File: src/rtl/instr_fetch_buffer_if.sv
`default_nettype none
// ============================================================================
//  Module   : instr_fetch_buffer_if
//  Purpose  : Handshake and decoded-field bundle between the program source,
//             the instruction fetch buffer and the controller.
//  Revision : 1.0
// ============================================================================
interface instr_fetch_buffer_if #(
    parameter int DEPTH   = 4,
    parameter int INSTR_W = 24,
    parameter int DATA_W  = 8
);
    localparam int c_CNT_W = $clog2(DEPTH) + 1;

    logic [INSTR_W-1:0] instr_in;
    logic               instr_in_v;
    logic               instr_in_rdy;
    logic               stalled;
    logic               internal_reset;
    logic [2:0]         opcode;
    logic [2:0]         src1;
    logic [2:0]         src2;
    logic [2:0]         dst;
    logic [DATA_W-1:0]  imm;
    logic               instv;
    logic [c_CNT_W-1:0] count;
    logic               ovf;

    modport master (
        output instr_in, instr_in_v, stalled, internal_reset,
        input  instr_in_rdy, opcode, src1, src2, dst, imm, instv, count, ovf
    );

    modport slave (
        input  instr_in, instr_in_v, stalled, internal_reset,
        output instr_in_rdy, opcode, src1, src2, dst, imm, instv, count, ovf
    );
endinterface
`default_nettype wire

File: src/rtl/instr_fetch_buffer.sv
`default_nettype none
// ============================================================================
//  Module   : instr_fetch_buffer
//  Purpose  : Small instruction FIFO that decodes its head entry for the
//             controller, with stall hold, flush and sticky overflow.
//  Revision : 1.0
// ============================================================================
module instr_fetch_buffer #(
    parameter int DEPTH   = 4,
    parameter int INSTR_W = 24,
    parameter int DATA_W  = 8
) (
    input  wire logic           clock,
    input  wire logic           reset,
    instr_fetch_buffer_if.slave bus
);
    localparam int c_PTR_W = $clog2(DEPTH);
    localparam int c_CNT_W = c_PTR_W + 1;
    localparam int c_ENT_W = 12 + DATA_W;
    localparam logic [c_CNT_W-1:0] c_FULL = c_CNT_W'(DEPTH);

    // Entries keep only opcode/register fields and the immediate.
    logic [c_ENT_W-1:0] r_mem [DEPTH];
    logic [c_PTR_W-1:0] r_wr_ptr;
    logic [c_PTR_W-1:0] r_rd_ptr;
    logic [c_CNT_W-1:0] r_count;
    logic               r_ovf;
    logic [c_ENT_W-1:0] r_last;

    logic               w_full;
    logic               w_empty;
    logic               w_flush;
    logic               w_push;
    logic               w_pop;
    logic [c_ENT_W-1:0] w_entry;
    logic [c_ENT_W-1:0] w_head;
    logic [c_ENT_W-1:0] w_show;
    logic               w_unused_rsvd;

    assign w_full        = (r_count == c_FULL);
    assign w_empty       = (r_count == '0);
    assign w_flush       = bus.internal_reset;
    assign w_push        = bus.instr_in_v && !w_full && !w_flush;
    assign w_pop         = !w_empty && !bus.stalled && !w_flush;
    assign w_entry       = {bus.instr_in[INSTR_W-1:12], bus.instr_in[DATA_W-1:0]};
    assign w_unused_rsvd = &{1'b0, bus.instr_in[11:8]};
    assign w_head        = r_mem[r_rd_ptr];
    // When empty, the outputs keep showing the last entry that was at the head.
    assign w_show        = w_empty ? r_last : w_head;

    always_ff @(posedge clock) begin
        if (w_push) begin
            r_mem[r_wr_ptr] <= w_entry;
        end
    end

    always_ff @(posedge clock or negedge reset) begin
        if (!reset) begin
            r_wr_ptr <= '0;
            r_rd_ptr <= '0;
            r_count  <= '0;
            r_ovf    <= 1'b0;
            r_last   <= '0;
        end else begin
            if (!w_empty) begin
                r_last <= w_head;
            end
            if (w_flush) begin
                r_wr_ptr <= '0;
                r_rd_ptr <= '0;
                r_count  <= '0;
            end else begin
                if (bus.instr_in_v && w_full) begin
                    r_ovf <= 1'b1;
                end
                if (w_push) begin
                    r_wr_ptr <= r_wr_ptr + 1'b1;
                end
                if (w_pop) begin
                    r_rd_ptr <= r_rd_ptr + 1'b1;
                end
                case ({w_push, w_pop})
                    2'b10:   r_count <= r_count + 1'b1;
                    2'b01:   r_count <= r_count - 1'b1;
                    default: r_count <= r_count;
                endcase
            end
        end
    end

    assign bus.opcode       = w_show[DATA_W+9 +: 3];
    assign bus.src1         = w_show[DATA_W+6 +: 3];
    assign bus.src2         = w_show[DATA_W+3 +: 3];
    assign bus.dst          = w_show[DATA_W   +: 3];
    assign bus.imm          = w_show[DATA_W-1:0];
    assign bus.instv        = !w_empty;
    assign bus.count        = r_count;
    assign bus.ovf          = r_ovf;
    // Held low while reset is asserted, then follows the registered fill level.
    assign bus.instr_in_rdy = reset && !w_full;
endmodule
`default_nettype wire

File: src/flat_wrapper.sv
// flat-port wrapper written by rule: the top's interface ports become plain ports
module instr_fetch_buffer_flat 
#(
    parameter int DEPTH   = 4,
    parameter int INSTR_W = 24,
    parameter int DATA_W  = 8
)
  (clock, reset, bus_instr_in, bus_instr_in_v, bus_stalled, bus_internal_reset, bus_instr_in_rdy, bus_opcode, bus_src1, bus_src2, bus_dst, bus_imm, bus_instv, bus_count, bus_ovf);
  instr_fetch_buffer_if #(.DEPTH(DEPTH), .INSTR_W(INSTR_W), .DATA_W(DATA_W)) bus_i ();
  input  wire logic clock;
  input  wire logic reset;
  input wire logic [$bits(bus_i.instr_in)-1:0] bus_instr_in;
  input wire logic [$bits(bus_i.instr_in_v)-1:0] bus_instr_in_v;
  input wire logic [$bits(bus_i.stalled)-1:0] bus_stalled;
  input wire logic [$bits(bus_i.internal_reset)-1:0] bus_internal_reset;
  output wire logic [$bits(bus_i.instr_in_rdy)-1:0] bus_instr_in_rdy;
  output wire logic [$bits(bus_i.opcode)-1:0] bus_opcode;
  output wire logic [$bits(bus_i.src1)-1:0] bus_src1;
  output wire logic [$bits(bus_i.src2)-1:0] bus_src2;
  output wire logic [$bits(bus_i.dst)-1:0] bus_dst;
  output wire logic [$bits(bus_i.imm)-1:0] bus_imm;
  output wire logic [$bits(bus_i.instv)-1:0] bus_instv;
  output wire logic [$bits(bus_i.count)-1:0] bus_count;
  output wire logic [$bits(bus_i.ovf)-1:0] bus_ovf;
  assign bus_i.instr_in = bus_instr_in;
  assign bus_i.instr_in_v = bus_instr_in_v;
  assign bus_i.stalled = bus_stalled;
  assign bus_i.internal_reset = bus_internal_reset;
  assign bus_instr_in_rdy = bus_i.instr_in_rdy;
  assign bus_opcode = bus_i.opcode;
  assign bus_src1 = bus_i.src1;
  assign bus_src2 = bus_i.src2;
  assign bus_dst = bus_i.dst;
  assign bus_imm = bus_i.imm;
  assign bus_instv = bus_i.instv;
  assign bus_count = bus_i.count;
  assign bus_ovf = bus_i.ovf;
  instr_fetch_buffer #(.DEPTH(DEPTH), .INSTR_W(INSTR_W), .DATA_W(DATA_W)) u_core (.clock(clock), .reset(reset), .bus(bus_i));
endmodule
File: config.mk
export PLATFORM = ihp-sg13g2
export DESIGN_NAME = instr_fetch_buffer_flat
export DESIGN_NICKNAME = d
export VERILOG_FILES = /design/src/rtl/instr_fetch_buffer_if.sv /design/src/rtl/instr_fetch_buffer.sv /design/src/flat_wrapper.sv
export SDC_FILE = /design/constraint.sdc
export NUM_CORES = 1
export LEC_CHECK = 0
export BUFFER_PORTS_ARGS = -buffer_cell sg13g2_buf_2
export CAP_MARGIN = 20
export CORE_ASPECT_RATIO = 0.9
export CORE_UTILIZATION = 55
export DETAILED_ROUTE_END_ITERATION = 7
export GPL_TIMING_DRIVEN = 0
export PLACE_DENSITY = 0.79
export SKIP_LAST_GASP = 1
export SYNTH_ARGS = -nofsm -noshare
export SYNTH_HDL_FRONTEND = slang
export SYNTH_SLANG_ARGS = --single-unit
export TNS_END_PERCENT = 5
File: constraint.sdc
create_clock -name clock -period 1.4 [get_ports clock]
set_input_delay 0.21 -clock clock [delete_from_list [all_inputs] [get_ports clock]]
set_output_delay 0.21 -clock clock [all_outputs]
set_load 0.1 [all_outputs]
File: ihp-sg13g2_excerpts/config.mk
# Excerpt of ihp-sg13g2/config.mk
# The design's config.mk overrides what is set with ?=.
export DONT_USE_CELLS += \
sg13g2_lgcp_1 \
sg13g2_sighold \
sg13g2_slgcp_1 \
sg13g2_dfrbp_2
export MIN_ROUTING_LAYER    ?= Metal2
export MAX_ROUTING_LAYER    ?= Metal5
File: ihp-sg13g2_excerpts/tech.lef
# Excerpt of ihp-sg13g2/lef/sg13g2_tech.lef
LAYER Metal2
  TYPE ROUTING ;
  DIRECTION VERTICAL ;
  PITCH 0.48 ;
  WIDTH 0.20 ;
END Metal2
LAYER Metal3
  TYPE ROUTING ;
  DIRECTION HORIZONTAL ;
  PITCH 0.42 ;
  WIDTH 0.20 ;
END Metal3
LAYER Metal4
  TYPE ROUTING ;
  DIRECTION VERTICAL ;
  PITCH 0.48 ;
  WIDTH 0.20 ;
END Metal4
LAYER Metal5
  TYPE ROUTING ;
  DIRECTION HORIZONTAL ;
  PITCH 0.42 ;
  WIDTH 0.20 ;
END Metal5
# Excerpt of ihp-sg13g2/lef/sg13g2_stdcell.lef
SITE CoreSite
  CLASS CORE ;
  SIZE 0.48 BY 3.78 ;
END CoreSite
File: ihp-sg13g2_excerpts/setRC.tcl
# Excerpt of ihp-sg13g2/setRC.tcl
# Resistance in kohm and capacitance in pF, per um of wire. Final timing uses extracted values instead.
set_layer_rc -layer Metal2 -resistance 2.53519E-03 -capacitance 1.69121E-04
set_layer_rc -layer Metal3 -resistance 1.54329E-03 -capacitance 1.82832E-04
set_layer_rc -layer Metal4 -resistance 6.31424E-04 -capacitance 1.66454E-04
set_layer_rc -layer Metal5 -resistance 6.84051E-04 -capacitance 8.57431E-05
set_wire_rc -signal -resistance 2.07259E-03 -capacitance 1.73072E-04
set_wire_rc -clock -resistance 2.48603E-03 -capacitance 1.44812E-04
File: ihp-sg13g2_excerpts/cells.lib
/* Excerpt of the cell library that the flow read, with its values unchanged. It holds, for a
   selection of cell families, the type with the most total area after synthesis. Some cells of the
   worst setup path after synthesis are included. Delay tables are given for some arcs of that path,
   cut to the rows and columns near its slews and loads. The other tables are samples, cut to their
   first index points. Other cells, attributes and tables are omitted. */
/* ihp-sg13g2/lib/sg13g2_stdcell_typ_1p20V_25C.lib */
library (sg13g2_stdcell_typ_1p20V_25C) {
  delay_model : table_lookup;
  capacitive_load_unit (1,pf);
  leakage_power_unit : "1pW";
  time_unit : "1ns";
  voltage_unit : "1V";
  input_threshold_pct_fall : 50;
  input_threshold_pct_rise : 50;
  nom_temperature : 25;
  nom_voltage : 1.2;
  output_threshold_pct_fall : 50;
  output_threshold_pct_rise : 50;
  slew_lower_threshold_pct_fall : 20;
  slew_lower_threshold_pct_rise : 20;
  slew_upper_threshold_pct_fall : 80;
  slew_upper_threshold_pct_rise : 80;
  operating_conditions (sg13g2_stdcell_typ_1p20V_25C) {
    process : 1;
    temperature : 25;
    voltage : 1.2;
  }
  lu_table_template (TIMING_DELAY_7x7ds1) {
    variable_1 : input_net_transition;
    variable_2 : total_output_net_capacitance;
  }
  power_lut_template (passive_POWER_7x1ds1) {
    variable_1 : input_transition_time;
  }
  cell (sg13g2_buf_2) {
    area : 9.072;
    pin (X) {
      direction : "output";
      function : "A";
      timing () {
        related_pin : "A";
        timing_sense : positive_unate;
        timing_type : combinational;
        cell_rise (TIMING_DELAY_7x7ds1) {
          index_1 ("0.3294, 0.6408, 1.263");
          index_2 ("0.001, 0.0468");
          values ( \
            "0.152792, 0.229717", \
            "0.200937, 0.287749", \
            "0.26609, 0.368462" \
          );
        }
      }
    }
    pin (A) {
      direction : "input";
      capacitance : 0.00261926;
      rise_capacitance : 0.002663;
      fall_capacitance : 0.00257552;
    }
  }
  cell (sg13g2_buf_4) {
    area : 14.5152;
    cell_leakage_power : 337.354;
    pin (X) {
      direction : "output";
      function : "A";
    }
    pin (A) {
      direction : "input";
      capacitance : 0.00370215;
      rise_capacitance : 0.0038592;
      fall_capacitance : 0.00354511;
    }
  }
  cell (sg13g2_dfrbpq_1) {
    area : 48.9888;
    cell_leakage_power : 510.516;
    pin (Q) {
      direction : "output";
      function : "IQ";
      timing () {
        related_pin : "CLK";
        timing_sense : non_unate;
        timing_type : rising_edge;
        cell_rise (TIMING_DELAY_7x7ds1) {
          index_1 ("0.0186, 0.0966");
          index_2 ("0.039, 0.0648, 0.108, 0.18");
          values ( \
            "0.264872, 0.336742, 0.456284, 0.655461", \
            "0.303134, 0.374646, 0.494267, 0.693571" \
          );
        }
      }
    }
    pin (CLK) {
      direction : "input";
      capacitance : 0.00276968;
      rise_capacitance : 0.00296935;
      fall_capacitance : 0.00253673;
      internal_power () {
        rise_power (passive_POWER_7x1ds1) {
          index_1 ("0.0186, 0.0966");
          values ( \
            "0.0110468, 0.0106605" \
          );
        }
      }
    }
    pin (D) {
      direction : "input";
      capacitance : 0.00141962;
      rise_capacitance : 0.00140953;
      fall_capacitance : 0.00142972;
    }
    pin (RESET_B) {
      direction : "input";
      capacitance : 0.00508666;
      rise_capacitance : 0.00509659;
      fall_capacitance : 0.00507838;
    }
    ff (IQ,IQN) {
      clear : "RESET_B'";
      clocked_on : "CLK";
      next_state : "D";
    }
  }
  cell (sg13g2_mux2_1) {
    area : 18.144;
    cell_leakage_power : 246.339;
    pin (X) {
      direction : "output";
      function : "(!S*A0)+(S*A1)";
    }
    pin (A0) {
      direction : "input";
      capacitance : 0.00278055;
      rise_capacitance : 0.00282301;
      fall_capacitance : 0.00273808;
    }
    pin (A1) {
      direction : "input";
      capacitance : 0.00288461;
      rise_capacitance : 0.0029269;
      fall_capacitance : 0.00284232;
    }
    pin (S) {
      direction : "input";
      capacitance : 0.00505031;
      rise_capacitance : 0.00509659;
      fall_capacitance : 0.00500403;
    }
  }
  cell (sg13g2_nand2b_1) {
    area : 9.072;
    pin (Y) {
      direction : "output";
      function : "!(!A_N*B)";
      timing () {
        related_pin : "A_N";
        timing_sense : positive_unate;
        timing_type : combinational;
        cell_rise (TIMING_DELAY_7x7ds1) {
          index_1 ("0.0186, 0.0966");
          index_2 ("0.001, 0.0234");
          values ( \
            "0.0520899, 0.117563", \
            "0.0854411, 0.151485" \
          );
        }
      }
    }
    pin (A_N) {
      direction : "input";
      capacitance : 0.00224218;
      rise_capacitance : 0.0022721;
      fall_capacitance : 0.00221226;
    }
    pin (B) {
      direction : "input";
      capacitance : 0.00302537;
      rise_capacitance : 0.00314371;
      fall_capacitance : 0.00290704;
    }
  }
  cell (sg13g2_nor2_1) {
    area : 7.2576;
    cell_leakage_power : 82.9235;
    pin (Y) {
      direction : "output";
      function : "!(A+B)";
    }
    pin (A) {
      direction : "input";
      capacitance : 0.00304068;
      rise_capacitance : 0.00301218;
      fall_capacitance : 0.00306918;
    }
    pin (B) {
      direction : "input";
      capacitance : 0.00291906;
      rise_capacitance : 0.00299277;
      fall_capacitance : 0.00284534;
    }
  }
  cell (sg13g2_nor2b_1) {
    area : 9.072;
    pin (Y) {
      direction : "output";
      function : "!(A+!B_N)";
      timing () {
        related_pin : "A";
        timing_sense : negative_unate;
        timing_type : combinational;
        cell_rise (TIMING_DELAY_7x7ds1) {
          index_1 ("0.0186, 0.0966");
          index_2 ("0.039, 0.0648, 0.108");
          values ( \
            "0.258256, 0.406608, 0.655046", \
            "0.293643, 0.442558, 0.691437" \
          );
        }
      }
    }
    pin (A) {
      direction : "input";
      capacitance : 0.00292348;
      rise_capacitance : 0.00299738;
      fall_capacitance : 0.00284958;
    }
    pin (B_N) {
      direction : "input";
      capacitance : 0.00226593;
      rise_capacitance : 0.00229613;
      fall_capacitance : 0.00223574;
    }
  }
}
== Word level (Yosys, flattened, before mapping) ==
Memories as Yosys holds them, arrays and structs flattened.
Cells that the tools add are included.
Word-level totals
  bits in registers: 28
  bits in writable memories: 80
  input port bits: 29
  output and inout bits: 26
  logic and storage cells: 38
  memories kept: 1
Operators by class
  add/sub/neg operators: 4
  equal/unequal tests: 3
  mux-type cells: 9
  bitwise logic cells: 1
  reduce and logical (&&, ||, !) cells: 15
Memories
  u_core.r_mem: depth 4, width 20, read ports 1, clocked after Yosys merged registers in 0, wr ports 1, RTL line instr_fetch_buffer.sv:23  | logic [c_ENT_W-1:0] r_mem [DEPTH];
Operators by type and width (number)
  2-to-1 mux 20 bit: 1
  2-to-1 mux 2 bit: 4
  logical AND 1 bit: 6
  case mux 3 bit (2 select lines): 1
  adder 2 x 1 -> 2 bit, second input constant: 2
  zero test 1 bit: 4
  nonzero test 2 bit: 2
  adder 3 x 1 -> 3 bit, second input constant: 1
  equality test 3 bit, second input constant: 1
  zero test 3 bit: 1
  2-to-1 mux 3 bit: 1
  nonzero test 3 bit: 1
  subtractor 3 x 1 -> 3 bit, second input constant: 1
  equality test 2 x 1 -> 1 bit, second input constant: 1
  equality test 2 bit, second input constant: 1
  2-to-1 mux 1 bit: 2
  AND reduction 2 bit: 1
  NOT 1 bit: 1

== Logic depth before layout (Yosys ltp) ==
  depth after elaboration: 7
  depth in mapped cells: 7
  depth with buffers taken out: 4

== Worst setup path before layout ==
OpenSTA, ideal clock, no wires.
  kind: register to output
  start: register u_core.r_count[1], in the netlist u_core.bus.count[1]
  end: output bus_instr_in_rdy
  arrival: 1453 ps
  required time: 1190 ps
  slack: -263 ps
  cell stages (with the launch flop): 5
  buffers on the path: 1
  cells stage by stage: dfrbpq_1 -> buf_2 -> nand2b_1 -> nor2_1 -> nor2b_1
Between the ends
  word-level cells in the longest chain between the ends: 3
Ends and longest elaborated chain
  start: declaration: RTL line instr_fetch_buffer.sv:26  | logic [c_CNT_W-1:0] r_count;
  start signal: assignment: RTL line instr_fetch_buffer.sv:83  | 2'b10: r_count <= r_count + 1'b1;
  start signal: assignment: RTL line instr_fetch_buffer.sv:84  | 2'b01: r_count <= r_count - 1'b1;
  start signal: assignment: RTL line instr_fetch_buffer.sv:85  | default: r_count <= r_count;
  equality test 3 bit: RTL line instr_fetch_buffer.sv:40  | assign w_full = (r_count == c_FULL);
  zero test 1 bit: RTL line instr_fetch_buffer.sv:100  | assign bus.instr_in_rdy = reset && !w_full;
  logical AND 1 bit: RTL line instr_fetch_buffer.sv:100
  end: declaration: RTL line flat_wrapper.sv:16  | output wire logic [$bits(bus_i.instr_in_rdy)-1:0] bus_instr_in_rdy;
No other way between the ends.

== Final worst setup path ==
  start: register u_core.r_rd_ptr[0]
  end: output bus_opcode[0]
Between the ends
  word-level cells in the longest chain between the ends: 2
Ends and longest elaborated chain
  start: declaration: RTL line instr_fetch_buffer.sv:25  | logic [c_PTR_W-1:0] r_rd_ptr;
  start signal: assignment: RTL line instr_fetch_buffer.sv:80  | r_rd_ptr <= r_rd_ptr + 1'b1;
  memory (4 x 20 bit)
  2-to-1 mux 20 bit: RTL line instr_fetch_buffer.sv:49  | assign w_show = w_empty ? r_last : w_head;
  end: declaration: RTL line flat_wrapper.sv:17  | output wire logic [$bits(bus_i.opcode)-1:0] bus_opcode;
No other way between the ends.

== Use of the excerpt's cells after synthesis ==
Cells by type
  dfrbpq_1: number 108, area of all instances 5290.8 µm²
  mux2_1: number 100, area of all instances 1814.4 µm²
  buf_4: number 6, area of all instances 87.1 µm²
  buf_2: number 9, area of all instances 81.6 µm²
  nor2_1: number 8, area of all instances 58.1 µm²
  nand2b_1: number 4, area of all instances 36.3 µm²
  nor2b_1: number 3, area of all instances 27.2 µm²
  types not in the excerpt (22): number 60, area of all instances 1206.6 µm²
  all cells: number 298, area of all instances 8602.1 µm²

== Worst setup path after synthesis, arc by arc ==
OpenSTA, ideal clock, no wires.
Launch
  kind: register to output
  clock arrival at the launching flip-flop: 0.0000 ns
Arc by arc
  dfrbpq_1: pins CLK->Q, edge in and out rise->rise, input transition 0.0000 ns, fanout 2, output load 0.1027 pF, cell delay 0.4325 ns, arrival at the output 0.4325 ns
  buf_2: pins A->X, edge in and out rise->rise, input transition 0.4209 ns, fanout 9, output load 0.0288 pF, cell delay 0.2154 ns, arrival at the output 0.6479 ns
  nand2b_1: pins A_N->Y, edge in and out rise->rise, input transition 0.0797 ns, fanout 3, output load 0.0096 pF, cell delay 0.1036 ns, arrival at the output 0.7515 ns
  nor2_1: pins B->Y, edge in and out rise->fall, input transition 0.1176 ns, fanout 3, output load 0.0085 pF, cell delay 0.0741 ns, arrival at the output 0.8256 ns
  nor2b_1: pins A->Y, edge in and out fall->rise, input transition 0.0579 ns, fanout 1, output load 0.1000 pF, cell delay 0.6273 ns, arrival at the output 1.4529 ns
At the end point
  arrival: 1.4529 ns
  required time: 1.1900 ns
  slack: -0.2629 ns

==> results.py <==
metrics = {
    "route": {
        "ant_nets": 0,
        "vias": 2852,
        "drt_iter0_drc": 130,
        "firstDrtPassIters": 4,
        "drt-wirelength-per-cell_um": 29.2,
        "wl_um": 14300,
        "vias_per_cell": 5.83,
        "drc": 0,
    },
    "synth": {
        "netlist_area_um2": 8600,
        "synth_cell_type_count": 29,
        "synth_top_area_cell": "dfrbpq_1",
        "ys_warn_count": 1,
        "avgSynthCellArea_um2": 28.9,
        "synthesis.instances": 298,
        "ys_ff_latch": 108,
        "synth_area_leaders": "dfrbpq_1 (62%), mux2_1 (21%), mux4_1 (8.9%)",
        "synth_top_cell_area_share": 0.615,
        "synth_seq_area_share": 0.615,
    },
    "sta": {
        "worst_pin_slew_ns": 0.322,
        "slew_viol_final": 0,
        "slew_headroom": 0.871,
        "finalHoldViolations": 0,
        "post-route-period-util": 1.06,
        "drv_fanout": 1,
        "fin_hold_ws_ns": 0.0808,
        "finalSetupViolCount": 29,
        "clock_skew_ns": 0.00950,
        "rsz0062_at_grt": "true",
        "period_minus_slack_ns": 1.48,
        "max_freq_mhz": 674,
        "setup_slack_ns": -0.0838,
    },
    "floorplanning": {
        "start_util": 0.558,
        "die_w_um": 167,
        "tap_cells": 0,
        "coreArea_um2": 15400,
        "die_h_um": 154,
        "placementRows": 31,
        "die_area_um2": 25600,
        "ioPinCount": 55,
    },
    "status": {
        "violations": "max-fanout violations, negative setup slack",
        "status": "complete, but fails checks",
    },
    "critical_path": {
        "r2r_start": "u_core.bus.count[1]",
        "path_class": "register to primary output",
        "cp_max_fo": 3,
        "cp_top_family": "multiplexers",
        "cp.buffers_inverters": 3,
        "crit_path_end_kind": "primary output",
        "cp.arrival_ns": 1.27,
        "critPathLaunch": "u_core.r_rd_ptr[0]",
        "path_cells": "buf_16, buf_1, mux4_1, mux2_1, buf_4",
        "cpMaxStageDelayCell": "dfrbpq_2",
        "slowest_delay_ns": 0.23,
        "crit_required_ns": 1.19,
        "cp-start-kind": "register",
    },
    "clocking": {
        "clockBufferDepth": 2,
        "clock-sinks": 108,
        "root_buffer": "buf_4",
        "htreeDepth": 4,
        "cts_made_buffers": 17,
        "clkTransAtPathRegs_ns": 0.04,
        "clk_latency_ns": 0.34,
        "cts_tree": "done",
    },
    "final_layout": {
        "fin_nets": 505,
        "syn2layout_area_growth_pct": 25.5,
        "mostFrequentLayoutCells": "dfrbpq_1 (105), mux2_1 (93), tiehi (80)",
        "final_common_cell": "dfrbpq_1",
        "n_fill_cell": 644,
        "diodes": 0,
        "drive_gt1_frac": 0.213,
        "fin_util": 0.700,
    },
    "placement": {
        "portBuffers": 48,
        "dpl.hpwl_um": 10500,
        "pre_cts_slack_ns": -0.302,
        "gp_congestion": 0.477,
    },
    "run": {
        "maxCapViolCount": 0,
    },
    "grt": {
        "grt_use_total": 0.0800,
        "grt-ovfl-total": 0,
        "antenna_found_initial": 0,
        "grt_pass1_vias": 3284,
        "grt_max_degree": 17,
        "grt_first_pass_wirelength_um": 22900,
    },
    "pwr": {
        "total_power_w": 0.0101,
        "p_leak_nw": 375,
        "ir_drop_v": 0.0116,
        "power.density_nw_per_um2": 938,
    },
    "min_path": {
        "hp-start": "bus_instr_in[6]",
        "hold_path_class": "input pin to register",
    },
}
per-stage QoR:
step / area [um^2] / setup TNS [ns] / std cells
floorplan: 9180 / -3.34 / 377
global placement: 9620 / -0.00621 / 425
detailed placement: 9780 / -10.84 / 447
CTS: 10800 / -3.62 / 488
global route: 10800 / -6.73 / 489
finish: 10800 / -1.41 / 489
cells in the mapped netlist:
cell type,n
nor4_1,1
xnor2_1,1
mux2_1,100
buf_1,3
nand3_1,1
a221oi_1,1
nor2b_1,3
nor2_1,8
inv_1,3
dfrbpq_1,108
nand2_1,2
tiehi,1
a21o_1,1
buf_4,6
nand3b_1,4
xor2_1,3
mux4_1,20
and2_1,3
a21oi_1,4
o21ai_1,4
nand2b_1,4
buf_8,2
nor3_2,1
nor3_1,1
a21oi_2,1
and3_1,1
and4_1,1
buf_2,9
or4_1,1
worst register-to-register path, delay by kind of cell (launching register included):
kind            cells  stage delay, ns
compound gates      1            0.14
buf+inv             3            0.47
flops               1            0.20
mux                 1            0.23
simple gates        2            0.26
final cells by class:
class / count / area (um^2) / area share
flip-flops and latches: 108 / 5300 / 0.491
repair buffers: 82 / 1070 / 0.0993
multi-input cells: 166 / 3070 / 0.284
plain buffers: 18 / 270 / 0.0250
clock inverters: 4 / 21.8 / 0.00202
clock buffers: 28 / 472 / 0.0437
tie cells: 80 / 581 / 0.0538
inverters: 3 / 16.3 / 0.00151
layer usage:
| layer | vias to the layer above | global-route usage | wire length [um] |
|---|---|---|---|
| Metal1 | 1489 | - | - |
| Metal2 | 1340 | 0.205 | 8110 |
| Metal3 | 23 | 0.125 | 6070 |
| Metal4 | 0 | 0 | 109 |
| Metal5 | - | 0 | 0 |
what timing repair did:
action / in CTS / in global routing
hold buffers: 0 / 1
setup buffers: 10 / 3
setup endpoints to repair: 91 / 86
gates resized for setup: 63 / 9
pin swaps: 1 / 1
hold endpoints to repair: 0 / 1
flip-flops by register name (all words and copies together) (netlist names):
| signal | cells |
|---|---|
| u_core.r_mem | 80 |
| u_core.bus.ovf | 1 |
| u_core.r_wr_ptr | 2 |
| u_core.r_last | 20 |
| u_core.r_rd_ptr | 2 |
| u_core.bus.count | 3 |
final timing paths:
check                                      end  slack (ns)  depth (start not counted)
max                              bus_opcode[0]       -0.08                          5
min                         u_core.r_mem[3][6]        0.08                          2
min reg2reg                     u_core.bus.ovf        0.28                          1
min in group asynchronous   u_core.r_wr_ptr[1]        0.14                          1
max reg2reg                u_core.r_mem[3][16]       -0.03                          7
max in group asynchronous  u_core.bus.count[2]        0.83                          3
power breakdown:
group / total, W / internal [W] / switching (W)
clock network: 0.00171 / 0.000960 / 0.000754
registers: 0.00568 / 0.00541 / 0.000271
logic: 0.00273 / 0.00121 / 0.00152
total: 0.0101 / 0.00758 / 0.00254
kinds of logic (layout without fill, tap and decap cells):
logic type                Yosys count  in the layout  share of synthesized area
other                               1             80                   0.000844
AOI/OAI and AO/OA                  11             11                     0.0133
buffers and inverters              23            135                     0.0295
muxes                             120            120                      0.300
DFF                               108            108                      0.615
xor gates and xnor gates            4              4                    0.00675
and+or+nand+nor                    31             31                     0.0350
No activity file was read; power rests on OpenSTA's default activity.
